### src/rtl/traffic_normal_mode.sv
// traffic_normal_mode: two-lane signal sequencer with 1 s prescaler and shadowed durations.
// Optional IDLE_FLASH_EN: flashing yellow on both lanes while idle instead of steady red.
module traffic_normal_mode #(
  parameter int TICK_DIV   = 50000000,
  parameter int DEF_GREEN  = 25,
  parameter int DEF_YELLOW = 5,
  parameter int DEF_RED    = 30,
  parameter int MAX_TIME   = 99
) (
  input  logic       clk,
  input  logic       reset,
  input  logic       enable,
  input  logic [6:0] greenTime,
  input  logic [6:0] yellowTime,
  input  logic [6:0] redTime,
  output logic [2:0] light1,
  output logic [2:0] light2,
  output logic [6:0] timeLane1,
  output logic [6:0] timeLane2,
  output logic [2:0] state,
  output logic       tick
);
  typedef enum logic [2:0] {IDLE = 3'd0, G1R2 = 3'd1, Y1R2 = 3'd2, R1G2 = 3'd3, R1Y2 = 3'd4} state_t;
  localparam logic [2:0] LR = 3'b100, LY = 3'b010, LG = 3'b001;
`ifdef IDLE_FLASH_EN
  localparam bit FLASH = 1'b1;
`else
  localparam bit FLASH = 1'b0;
`endif
  localparam logic [2:0] IDLE_LAMP = FLASH ? LY : LR;
  state_t state_q, state_d;
  logic [2:0] light1_q, light1_d, light2_q, light2_d, flash_nxt;
  logic [6:0] time1_q, time1_d, time2_q, time2_d;
  logic [6:0] g_q, g_d, y_q, y_d, r_q, r_d, eg, ey, er;
  logic [31:0] cnt_q, cnt_d;
  logic active, tick_w, valid, ending_one, enter;
  assign active = state_q inside {G1R2, Y1R2, R1G2, R1Y2};
  assign tick_w = (active || FLASH) && cnt_q == 32'(TICK_DIV - 1);
  assign valid = greenTime != 7'd0 && yellowTime != 7'd0 &&
                 {1'b0, greenTime} + {1'b0, yellowTime} == {1'b0, redTime} && redTime <= 7'(MAX_TIME);
  assign eg = valid ? greenTime : 7'(DEF_GREEN);
  assign ey = valid ? yellowTime : 7'(DEF_YELLOW);
  assign er = valid ? redTime : 7'(DEF_RED);
  assign ending_one = (state_q == G1R2 || state_q == Y1R2) ? time1_q == 7'd1 : time2_q == 7'd1;
  assign flash_nxt = tick_w ? (light1_q == LY ? 3'b000 : LY) : light1_q;
  assign enter = enable && (state_q == IDLE || (state_q == R1Y2 && tick_w && ending_one));
  always_comb begin
    state_d = state_q;
    light1_d = light1_q;
    light2_d = light2_q;
    time1_d = time1_q;
    time2_d = time2_q;
    g_d = g_q;
    y_d = y_q;
    r_d = r_q;
    cnt_d = (active || FLASH) ? (tick_w ? 32'd0 : cnt_q + 32'd1) : 32'd0;
    if (state_q == IDLE && !enable) begin
      time1_d = '0;
      time2_d = '0;
      light1_d = FLASH ? flash_nxt : LR;
      light2_d = FLASH ? flash_nxt : LR;
    end else if (!active || !enable) begin
      state_d = IDLE;
      time1_d = '0;
      time2_d = '0;
      cnt_d = '0;
      light1_d = IDLE_LAMP;
      light2_d = IDLE_LAMP;
    end else if (tick_w && !ending_one) begin
      time1_d = time1_q - 7'd1;
      time2_d = time2_q - 7'd1;
    end else if (tick_w && state_q == G1R2) begin
      state_d = Y1R2;
      light1_d = LY;
      time1_d = y_q;
      time2_d = time2_q - 7'd1;
    end else if (tick_w && state_q == Y1R2) begin
      state_d = R1G2;
      light1_d = LR;
      light2_d = LG;
      time1_d = r_q;
      time2_d = g_q;
    end else if (tick_w && state_q == R1G2) begin
      state_d = R1Y2;
      light2_d = LY;
      time2_d = y_q;
      time1_d = time1_q - 7'd1;
    end
    // Shadow latch happens only here, so input edits mid-cycle wait for the next green entry
    if (enter) begin
      state_d = G1R2;
      light1_d = LG;
      light2_d = LR;
      g_d = eg;
      y_d = ey;
      r_d = er;
      time1_d = eg;
      time2_d = er;
      cnt_d = '0;
    end
  end
  always_ff @(posedge clk or posedge reset)
    if (reset) begin
      state_q <= IDLE;
      light1_q <= LR;
      light2_q <= LR;
      time1_q <= '0;
      time2_q <= '0;
      cnt_q <= '0;
      g_q <= 7'(DEF_GREEN);
      y_q <= 7'(DEF_YELLOW);
      r_q <= 7'(DEF_RED);
    end else begin
      state_q <= state_d;
      light1_q <= light1_d;
      light2_q <= light2_d;
      time1_q <= time1_d;
      time2_q <= time2_d;
      cnt_q <= cnt_d;
      g_q <= g_d;
      y_q <= y_d;
      r_q <= r_d;
    end
  assign state = state_q;
  assign light1 = light1_q;
  assign light2 = light2_q;
  assign timeLane1 = time1_q;
  assign timeLane2 = time2_q;
  assign tick = tick_w;
endmodule

### config.mk
export PLATFORM = ihp-sg13g2
export DESIGN_NAME = traffic_normal_mode
export DESIGN_NICKNAME = d
export VERILOG_FILES = /design/src/rtl/traffic_normal_mode.sv
export SDC_FILE = /design/constraint.sdc
export NUM_CORES = 1
export LEC_CHECK = 0
export ABC_AREA = 1
export BUFFER_PORTS_ARGS = -buffer_cell sg13g2_buf_4
export CAP_MARGIN = 20
export CELL_PAD_IN_SITES_DETAIL_PLACEMENT = 0
export CELL_PAD_IN_SITES_GLOBAL_PLACEMENT = 1
export CORE_ASPECT_RATIO = 0.8
export CORE_MARGIN = 22
export CORE_UTILIZATION = 46
export CTS_CLUSTER_DIAMETER = 30
export CTS_CLUSTER_SIZE = 5
export DETAILED_ROUTE_END_ITERATION = 8
export PLACE_DENSITY = 0.83
export SLEW_MARGIN = 20
export SYNTH_ARGS = -nofsm -noshare
export SYNTH_HDL_FRONTEND = slang
export SYNTH_SLANG_ARGS = --single-unit
### constraint.sdc
create_clock -name clk -period 2.5 [get_ports clk]
set_clock_uncertainty 0.05 [all_clocks]
set_input_delay 0.375 -clock clk [delete_from_list [all_inputs] [get_ports clk]]
set_output_delay 0.375 -clock clk [all_outputs]
set_load 0.01 [all_outputs]
-- Word-level counts from Yosys, hierarchy flattened
Index checks and enable logic that the tools add are counted.
- mux-type cells: 43
- eq/ne operators: 12
- add/sub/neg operators: 4
- $lt $le $gt $ge: 1
- reduce and logical (&&, ||, !) cells: 29
- operator list (cell ; count):
    $mux 32 ; 5
    $mux 7 ; 17
    $mux 3 ; 20
    $add 32x1->32 const B ; 1
    $eq 32x26->1 const B ; 1
    $reduce_bool 7->1 ; 3
    $reduce_bool 5->1 ; 3
    $eq 7x1->1 const B ; 2
    $sub 7x1->7 const B ; 2
    $logic_and 1x1->1 ; 12
    $add 7x7->8 ; 1
    $eq 8x7->1 ; 1
    $ne 4x4->1 const B ; 2
    $le 7x7->1 const B ; 1
    $eq 3x2->1 const B ; 2
    $reduce_and 3->1 ; 2
    $reduce_bool 4->1 ; 1
    $eq 3x1->1 const B ; 1
    $eq 3x3->1 const B ; 1
    $logic_not 1->1 ; 3
    $logic_not 3->1 ; 1
    $logic_or 1x1->1 ; 3
    $ne 3x3->1 const B ; 1
    $ne 2x2->1 const B ; 1
    other kinds (2) ; 2
- word-level logic and storage cells: 98
- register bits: 76
- input port bits: 24
- output and inout bits: 24

-- Logic depth before layout (Yosys ltp)
Gate-level depths: netlist of run 1.
- depth after elaboration: 11
- gate-level depth with buffers: 16
- gate-level depth less buffers: 15

-- Worst setup path after synthesis of run 1
Ideal clock, no wire load.
- path type: input port to flip-flop
- start: input yellowTime[0]
- end: register y_q[0]
- arrival time: 1.756 ns
- buffers on the path: 1
- library setup time: 0.128 ns
- required time: 2.322 ns
- stages: 15
- slack: 0.566 ns
- path through: nand2_1 -> o21ai_1 -> nand2_1 -> o21ai_1 -> nand2_1 -> o21ai_1 -> xor2_1 -> nand2b_1 -> and2_1 -> nand3_1 -> nor2_1 -> and2_1 -> buf_1 -> nand2b_1 -> o21ai_1
- word-level cells in the longest chain between the ends: 5
- elaborated cells between the ends (all ways): 7
- those cells by class: add/sub (1); eq/ne (1); mux (1); reduce/logical (4)
- RTL lines (what ; RTL line ; source):
    from (decl) ; 14 ; input logic [6:0] yellowTime,
    $add 7x7->8 or $reduce_bool 7->1 (tied branches) ; 40, 39 ;
    $eq 8x7->1 or $logic_and 1x1->1 (tied branches) ; 40, 39 ;
    $logic_and 1x1->1 ; 39 ; assign valid = greenTime != 7'd0 && yellowTime != 7'd0 &&
    $logic_and 1x1->1 ; 40 ; {1'b0, greenTime} + {1'b0, yellowTime} == {1'b0, redTime} && redTime <= 7'(MAX_TIME);
    $mux 7 (*) ; 42 ; assign ey = valid ? yellowTime : 7'(DEF_YELLOW);
    to (signal assigned) ; 111 ; y_q <= 7'(DEF_YELLOW);
    to (signal assigned) ; 121 ; y_q <= y_d;
    to (decl) ; 34 ; logic [6:0] g_q, g_d, y_q, y_d, r_q, r_d, eg, ey, er;
Mark *: on every way between the ends. The rest lies on a longest branch, timed or not.
A chain may end at the register's enable or synchronous reset.

-- Worst setup path after layout of run 1
- start: register cnt_q[0]
- end: register cnt_q[29]
- word-level cells in the longest chain between the ends: 7
- elaborated cells between the ends (all ways): 12
- those cells by class: add/sub (1); eq/ne (1); mux (5); reduce/logical (5)
- RTL lines (what ; RTL line ; source):
    from (decl) ; 35 ; logic [31:0] cnt_q, cnt_d;
    from (signal assigned) ; 119 ; cnt_q <= cnt_d;
    parallel branches: the longest is 6 deep, another holds $add 32x1->32 ; -- ;
    $mux 32 (*) ; 90 ; if (enter) begin
    net cnt_d[29] ; 35 ;
Mark *: on every way through the listed nets, which the timed path passes.

==> flow_summary.json, run 1 <==
{
  "antenna_found_initial": 0,
  "port_buffers": 47,
  "synth-seq-area-share_pct": 46.1,
  "drtIter0Drc": 245,
  "numPlacedInstances": 663,
  "firstDrtPassIters": 4,
  "synth_seq_cells": 76,
  "post-synth-top-area-cell": "dfrbpq_1",
  "finalWeightedCongestion": 0.519,
  "htreeDepth": 4,
  "netlist_top_cells_count": "nor2_1 (107), inv_1 (92), dfrbpq_1 (76)",
  "avgSynthCellArea_um2": 13.6,
  "drive_above_1_share_pct": 10.5,
  "ctsResizeCount": 0,
  "r2r_start": "cnt_q[0]",
  "synth_top_area_share_pct": 46.1,
  "synth_cell_type_count": 26,
  "p_leak_nw": 529,
  "post_drt_wl_per_cell_um": 25.4,
  "fin_crit_ns": 2.13,
  "wl_metal2_mm": 7.80,
  "drc": 0,
  "max-clock-path-buffers": 2,
  "wl_metal4_um": 405,
  "first_global_vias": 4388,
  "synth-warning-count": 1,
  "path_class": "reg -> reg",
  "cts_made_buffers": 17,
  "post-cts-setup-buffers": 0,
  "num_vias": 4152,
  "die_h_um": 163,
  "area_growth_pct": 20.0,
  "grt.total_usage_pct": 7.85,
  "syn-num-nets": 618,
  "hp-start": "yellowTime[6]",
  "p_int_mw": 3.33,
  "cts_hold_buffers": 0,
  "crit_start": "cnt_q[0]",
  "setup_tns_ns": 0,
  "fin_crit_sh_pct": 85.0,
  "setup_viol_count_final": 0,
  "final_hold_viol_count": 0,
  "cp-start-kind": "flop",
  "syn-instance-count": 594,
  "path_max_fanout": 5,
  "antenna_cells": 0,
  "pwr-share-seq_pct": 46.8,
  "route.top_layer_used": "Metal5",
  "max_freq_mhz": 470,
  "postRouteAntennaNets": 0,
  "cts_root_buf": "buf_8",
  "netlist_area_um2": 8080,
  "synth_top_flop_cell": "dfrbpq_1",
  "rsz0062_at_grt": "false",
  "p_switching_mw": 1.14,
  "switching_share_pct": 25.4,
  "core_area_um2": 17300,
  "rows": 31,
  "start_util_pct": 46.6,
  "outcome": "complete, but fails checks",
  "grt_pass1_wl_mm": 28.0,
  "violations": "fanout limit",
  "die_x_um": 192,
  "ir_drop_mv": 7.28,
  "cts.sinks": 76,
  "synth_most_common_cell": "nor2_1",
  "min_path_type": "in -> reg",
  "cts_tree": "built",
  "grt_overflow_total": 0,
  "well_tap_count": 0,
  "worstMarginPinSlew_ns": 0.303,
  "fin_util_pct": 55.9,
  "drv_slew": 0,
  "die_area_um2": 31200,
  "grt_max_degree": 17,
  "via_per_inst": 6.07,
  "finalNonFillerCells": 684,
  "clock_latency_ns": 0.30,
  "power_density_nw_per_um2": 461,
  "drv_cap": 0,
  "end_kind": "flop",
  "pwr-share-clk_pct": 30.7,
  "yosys-top-cells-area": "dfrbpq_1 (46%), nor2_1 (9.6%), inv_1 (6.2%)",
  "arrival_ns": 2.25,
  "drt_wl_total_mm": 17.4,
  "crit_required_ns": 2.63,
  "slew-limit-headroom_pct": 87.9,
  "drv_fanout": 1,
  "clkTransAtPathRegs_ns": 0.03,
  "boundaryPins": 48,
  "combinationalPowerShare_pct": 22.5,
  "nets": 706,
  "dr_wl_metal3_mm": 9.16,
  "hold_ws_ns": 0.208,
  "place_hpwl_mm": 14.1
}
==> metrics by stage <==
step / worst slack (ns) / area (µm²) / power, mW
6_report: 0.374 / 9690 / 4.47
5_1_grt: 0.0842 / 9690 / 4.67
4_1_cts: 0.350 / 9690 / 4.49
3_5_place_dp: 0.238 / 8920 / 3.11
3_3_place_gp: 0.286 / 8920 / 3.10
2_1_floorplan: 0.546 / 8080 / 2.67
==> routing by layer <==
metal / global-route usage, % / up-vias
Metal5: 0 / -
Metal2: 16.9 / 1877
Metal4: 0.0145 / 2
Metal3: 14.6 / 71
Metal1: - / 2202
==> final cells by class <==
class / instances / area, µm²
Inverter: 92 / 501
Sequential cell: 76 / 3720
Clock buffer: 17 / 749
Clock inverter: 4 / 21.8
Timing Repair Buffer: 84 / 951
Fill cell: 977 / 7630
Multi-Input combinational cell: 411 / 3740
==> worst max-delay path, cell delays in order (launching register included) <==
cell and delay, ns:
dfrbpq_1 0.20, nand3_1 0.14, nor3_2 0.16, nand4_1 0.24, nor3_2 0.13, nand4_1 0.22, nor3_2 0.16, nand3_1 0.17
nor3_2 0.20, nand2_2 0.11, nor3_2 0.10, nor2_1 0.06, nor2_1 0.06
==> layout by cell type (no fill, tap or decap) <==
| master | n |
|---|---|
| nand3b_1 | 3 |
| o21ai_1 | 33 |
| buf_4 | 47 |
| a221oi_1 | 5 |
| and2_1 | 5 |
| nor3_2 | 5 |
| dfrbpq_1 | 76 |
| buf_1 | 37 |
| nand4_1 | 15 |
| and3_1 | 1 |
| nor2b_1 | 9 |
| xor2_1 | 6 |
| nor4_1 | 9 |
| a21o_1 | 2 |
| nor2b_2 | 1 |
| nor2_1 | 107 |
| nand2b_1 | 3 |
| a22oi_1 | 14 |
| nor2_2 | 1 |
| inv_1 | 96 |
| buf_8 | 1 |
| nand3_1 | 37 |
| nor3_1 | 41 |
| nand2_1 | 52 |
| buf_16 | 16 |
| xnor2_1 | 17 |
| a21oi_1 | 42 |
| nand2_2 | 1 |
| mux2_1 | 2 |
==> flip-flops by register name, indices dropped and copies added, names as in the netlist <==
register	cells
state	3
light2	3
g_q	7
light1	3
timeLane1	7
timeLane2	7
cnt_q	32
r_q	7
y_q	7
==> logic make-up after synthesis <==
logic type                synth area share, %
xor gates and xnor gates                 4.13
buffers and inverters                    7.55
AOI/OAI and AO/OA                        11.5
DFF                                      46.1
muxes                                   0.449
and+or+nand+nor                          30.3
==> power groups by stage <==
| stage | combinational (mW) | sequential, mW | clock (mW) |
|---|---|---|---|
| 2_1_floorplan | 0.577 | 2.10 | 0 |
| 3_3_place_gp | 0.992 | 2.10 | 0 |
| 3_5_place_dp | 0.997 | 2.11 | 0 |
| 4_1_cts | 1.01 | 2.09 | 1.39 |
| 5_1_grt | 1.13 | 2.12 | 1.43 |
| 6_report | 1.01 | 2.09 | 1.37 |
==> worst paths after layout <==
| kind | end | slack, ns | cells past startpoint |
|---|---|---|---|
| setup / recovery | cnt_q[29] | 0.37 | 12 |
| hold / removal | y_q[6] | 0.21 | 3 |
| setup reg to reg | cnt_q[29] | 0.37 | 12 |
| hold reg to reg | cnt_q[0] | 0.24 | 1 |
| max in group asynchronous | cnt_q[10] | 1.45 | 4 |
| min in group asynchronous | light1[2] | 0.37 | 2 |
Power figures use the tool's default switching activity.
==> run 2: changes to the inputs <==
Settings changed: PLACE_DENSITY 0.83 to 0.82.
==> flow_summary.json, run 2 (synthesis results as in run 1) <==
{
  "via_per_inst": 6.10,
  "cts_root_buf": "buf_8",
  "start_util_pct": 46.6,
  "cp-start-kind": "flop",
  "arrival_ns": 2.31,
  "cts_tree": "built",
  "antenna_cells": 0,
  "path_class": "reg -> reg",
  "largest_register_ffs": 32,
  "regMostFlops": "cnt_q",
  "well_tap_count": 0,
  "p_leak_nw": 530,
  "hp-start": "yellowTime[6]",
  "grt_overflow_total": 0,
  "boundaryPins": 48,
  "post-cts-setup-buffers": 0,
  "finalWeightedCongestion": 0.521,
  "port_buffers": 47,
  "htreeDepth": 4,
  "r2r_start": "cnt_q[0]",
  "grt.total_usage_pct": 7.80,
  "ir_drop_mv": 4.25,
  "wl_metal4_um": 280,
  "worstMarginPinSlew_ns": 0.335,
  "end_kind": "flop",
  "rsz0062_at_grt": "false",
  "firstDrtPassIters": 4,
  "fin_crit_sh_pct": 87.9,
  "antenna_found_initial": 0,
  "clkTransAtPathRegs_ns": 0.03,
  "final_common_cell": "nor2_1",
  "cts_made_buffers": 17,
  "die_area_um2": 31200,
  "power_density_nw_per_um2": 460,
  "final_cell_mix": "nor2_1 (107), inv_1 (96), dfrbpq_1 (76)",
  "setup_viol_count_final": 0,
  "num_vias": 4164,
  "clock_latency_ns": 0.29,
  "numPlacedInstances": 662,
  "fin_crit_ns": 2.20,
  "first_global_vias": 4441,
  "core_area_um2": 17300,
  "final_hold_viol_count": 0,
  "drive_above_1_share_pct": 10.5,
  "postRouteAntennaNets": 0,
  "dr_wl_metal3_mm": 9.21,
  "violations": "fanout limit",
  "max-clock-path-buffers": 2,
  "area_growth_pct": 19.9,
  "rows": 31,
  "min_path_type": "in -> reg",
  "grt_pass1_wl_mm": 27.9,
  "die_h_um": 163,
  "power_mw": 4.46,
  "ctsResizeCount": 0,
  "drv_fanout": 1,
  "crit_required_ns": 2.61,
  "finalNonFillerCells": 683,
  "die_x_um": 192,
  "drc": 0,
  "cts.sinks": 76,
  "place_hpwl_mm": 14.2,
  "cts_hold_buffers": 0,
  "max_freq_mhz": 455,
  "nets": 705,
  "drtIter0Drc": 198,
  "crit_start": "cnt_q[0]",
  "fillers": 968,
  "grt_max_degree": 17,
  "slew-limit-headroom_pct": 86.6,
  "path_max_fanout": 8,
  "post_drt_wl_per_cell_um": 25.4,
  "outcome": "complete, but fails checks",
  "setup_tns_ns": 0,
  "drv_slew": 0,
  "drt_wl_total_mm": 17.3,
  "wl_metal2_mm": 7.86,
  "drv_cap": 0
}
[run 2: cell count changes in the layout (fill, tap and decap cells not counted)]
cell and delta:
buf_1 -1
[run 2: cell type report]
class                      instances  area, µm²  area share [%]
inverter                          92        501            5.17
clock inverter                     4       21.8           0.225
sequential                        76       3720            38.4
clock buffer                      17        749            7.74
timing repair buffer              83        943            9.74
multi-input combinational        411       3740            38.7
[run 2: routing by layer]
metal   track usage, %  share of wire [%]  up-vias
Metal1               -                  -     2203
Metal2            16.4                 45     1898
Metal3            14.8                 53       61
Metal4          0.0434                1.6        2
Metal5               0                  0        -
[run 2: through the flow]
stage | util (%) | hold WS (ns) | instance area (µm²) | worst slack [ns]
global route | 55.9 | 0.201 | 9680 | 0.0866
finish | 55.9 | 0.215 | 9680 | 0.304
global placement | 51.4 | 0.219 | 8910 | 0.265
CTS | 55.9 | 0.209 | 9680 | 0.338
detailed placement | 51.4 | 0.234 | 8910 | 0.242
floorplan | - | 0.209 | 8080 | 0.546
[run 2: critical path, cell delays in order (launching register included)]
cell and delay (ns):
dfrbpq_1 0.20, nand3_1 0.16, nor3_2 0.16, nand2_1 0.08, inv_1 0.07, nand2_1 0.05
inv_1 0.10, nand3_1 0.17, inv_1 0.11, a21oi_1 0.10, nor2_1 0.11, buf_1 0.16
buf_1 0.19, buf_1 0.19, nand3_1 0.12, o21ai_1 0.05
[run 2: path summary, 6_finish.rpt]
check                                to  cells after the start  slack [ns]
min                              y_q[6]                      3        0.21
max reg2reg                      y_q[2]                     15        0.30
min in group asynchronous  timeLane2[0]                      2        0.42
max                              y_q[2]                     15        0.30
min reg2reg                    cnt_q[0]                      1        0.24
max in group asynchronous      cnt_q[9]                      5        1.28
[run 2: power breakdown]
part           total, mW  switching, mW  internal, mW
logic              0.996          0.589         0.408
registers           2.09          0.132          1.96
clock network       1.37          0.407         0.961
==> run 3: changes to the inputs <==
--- a/config.mk
+++ b/config.mk
@@ -6,5 +6,5 @@
 export NUM_CORES = 1
 export LEC_CHECK = 0
-export ABC_AREA = 1
+export ABC_AREA = 0
 export BUFFER_PORTS_ARGS = -buffer_cell sg13g2_buf_4
 export CAP_MARGIN = 20
@@ -13,5 +13,5 @@
 export CORE_ASPECT_RATIO = 0.8
 export CORE_MARGIN = 22
-export CORE_UTILIZATION = 46
+export CORE_UTILIZATION = 48
 export CTS_CLUSTER_DIAMETER = 30
 export CTS_CLUSTER_SIZE = 5
==> constraint.sdc (replaced) <==
create_clock -name clk -period 2.5 [get_ports clk]
set_clock_uncertainty 0.05 [all_clocks]
set_input_delay 0.5 -clock clk [delete_from_list [all_inputs] [get_ports clk]]
set_output_delay 0.5 -clock clk [all_outputs]
set_load 0.01 [all_outputs]
==> flow_summary.json, run 3 <==
{
  "p_leak_nw": 528,
  "post-synth-top-area-cell": "dfrbpq_1",
  "die_x_um": 193,
  "path_class": "reg -> out",
  "avgSynthCellArea_um2": 15.5,
  "clkTransAtPathRegs_ns": 0.03,
  "ctsResizeCount": 0,
  "drc": 0,
  "final_common_cell": "dfrbpq_1",
  "fin_crit_ns": 2.25,
  "rows": 31,
  "wl_metal2_mm": 7.85,
  "regToRegSetupSlack_ns": 0.28,
  "crit_required_ns": 1.95,
  "yosys-top-cells-area": "dfrbpq_1 (44%), nor2_1 (5.1%), xor2_1 (4.6%)",
  "max_freq_mhz": 445,
  "drtIter0Drc": 261,
  "antenna_cells": 0,
  "synth_top_flop_cell": "dfrbpq_1",
  "hp-start": "y_q[3]",
  "well_tap_count": 0,
  "cts.sinks": 76,
  "first_global_vias": 4220,
  "arrival_ns": 1.70,
  "via_per_inst": 6.59,
  "place_hpwl_mm": 13.6,
  "path_max_fanout": 6,
  "ir_drop_mv": 12.0,
  "cts_root_buf": "buf_8",
  "worstHoldEndpoint": "y_q[3]",
  "post-cts-setup-buffers": 0,
  "netlist_top_cells_count": "dfrbpq_1 (76), nor2_1 (60), nand2_1 (46)",
  "placed_area_um2": 9140,
  "max-clock-path-buffers": 2,
  "port_buffers": 47,
  "worstRegToRegCells": 7,
  "postRouteAntennaNets": 0,
  "hold_ws_ns": 0.237,
  "setup_tns_ns": 0,
  "power_density_nw_per_um2": 345,
  "drv_slew": 0,
  "htreeDepth": 4,
  "netlist_area_um2": 8540,
  "final_cell_mix": "dfrbpq_1 (76), nor2_1 (60), buf_4 (47)",
  "largest_register_ffs": 32,
  "grt.total_usage_pct": 7.54,
  "syn-instance-count": 551,
  "drive_above_1_share_pct": 12.2,
  "die_h_um": 163,
  "drv_fanout": 1,
  "boundaryPins": 48,
  "worstReg2RegEnd": "timeLane1[6]",
  "wl_metal4_um": 555,
  "firstDrtPassIters": 4,
  "whs_path_depth": 2,
  "fin_crit_sh_pct": 90.0,
  "grt_max_degree": 17,
  "synth-seq-area-share_pct": 43.6,
  "end_kind": "output pin",
  "r2r_start": "cnt_q[2]",
  "final_hold_viol_count": 0,
  "setup_viol_count_final": 0,
  "outcome": "complete, but fails checks",
  "min_path_type": "reg -> reg",
  "fin_util_pct": 56.8,
  "antenna_found_initial": 0,
  "nets": 638,
  "synth_seq_cells": 76,
  "drv_cap": 0,
  "syn-num-nets": 575,
  "synth_cell_type_count": 35,
  "num_vias": 4061,
  "post_drt_wl_per_cell_um": 27.8,
  "worstMarginPinSlew_ns": 0.374,
  "start_util_pct": 49.0,
  "cp-start-kind": "flop",
  "cts_hold_buffers": 0,
  "cts_made_buffers": 17,
  "die_area_um2": 31500,
  "finalWorstSetupSlack_ns": 0.251,
  "dp_slack_ns": 0.258,
  "drt_wl_total_mm": 17.1,
  "grt_pass1_wl_mm": 27.3,
  "clock_latency_ns": 0.29,
  "violations": "fanout limit",
  "regMostFlops": "cnt_q",
  "synth_most_common_cell": "dfrbpq_1",
  "slew-limit-headroom_pct": 85.1,
  "rsz0062_at_grt": "false",
  "area_growth_pct": 16.0,
  "synth-warning-count": 1,
  "cts_tree": "built",
  "core_area_um2": 17400,
  "finalWeightedCongestion": 0.507,
  "dr_wl_metal3_mm": 8.71,
  "synth_top_area_share_pct": 43.6,
  "fin_area_um2": 9910,
  "grt_overflow_total": 0
}
run 3: changes by cell type in the layout (fill, tap and decap cells not counted), sizes merged, moves of 13 or more:
cell and change:
a21o +13, mux2 +18, inv -71, a21oi -22, nand3 -16, nor2 -47
xor2 +21, nor3 -23
run 3: report_power, final:
part	switching, mW	total, mW	internal (mW)
clock	0.402	1.36	0.960
sequential	0.0345	1.73	1.70
combinational	0.180	0.327	0.147
total	0.617	3.42	2.80
run 3: logic make-up (layout without fill, tap and decap cells):
logic type	after synthesis	after routing	share of synthesized area [%]
compound gates	92	92	11.2
xor+xnor	52	52	8.84
buf+inv	66	131	5.95
flops	76	76	43.6
mux	20	20	4.25
simple gates	245	245	26.1
run 3: through the flow:
step	instances	power (mW)
after floorplan	551	1.94
after global placement	595	2.06
after detailed placement	595	2.07
after CTS	616	3.44
after global routing	616	3.52
final	616	3.42
run 3: worst max path at each step:
| stage | endpoint | slack (ns) | from | cells after the start |
|---|---|---|---|---|
| after floorplan | cnt_q[0] | 0.42 | reset | 1 |
| after global placement | timeLane1[3] | 0.33 | greenTime[0] | 11 |
| after detailed placement | timeLane1[3] | 0.26 | greenTime[0] | 11 |
| after CTS | tick | 0.27 | cnt_q[2] | 5 |
| after global routing | tick | 0.09 | cnt_q[1] | 5 |
| final | tick | 0.25 | cnt_q[2] | 5 |
run 3: cell type report:
class,instances,area [µm²]
repair buffers,89,992
clock buffers,17,749
flip-flops and latches,76,3720
fillers,960,7530
inverters,21,114
multi-input cells,409,4310
clock inverters,4,21.8
run 3: per-layer routing:
metal   GRT usage [%]  share of wire, %  up-vias
Metal3           13.7                51      101
Metal1              -                 -     2085
Metal4         0.0577               3.2        2
Metal2           16.7                46     1873
Metal5              0              0.11        -
run 3: critical path, cell delays in order (launching register included):
cell and delay, ns:
dfrbpq_1 0.21, and4_1 0.25, and4_1 0.30, nand4_1 0.32, nor2_1 0.19, buf_4 0.14
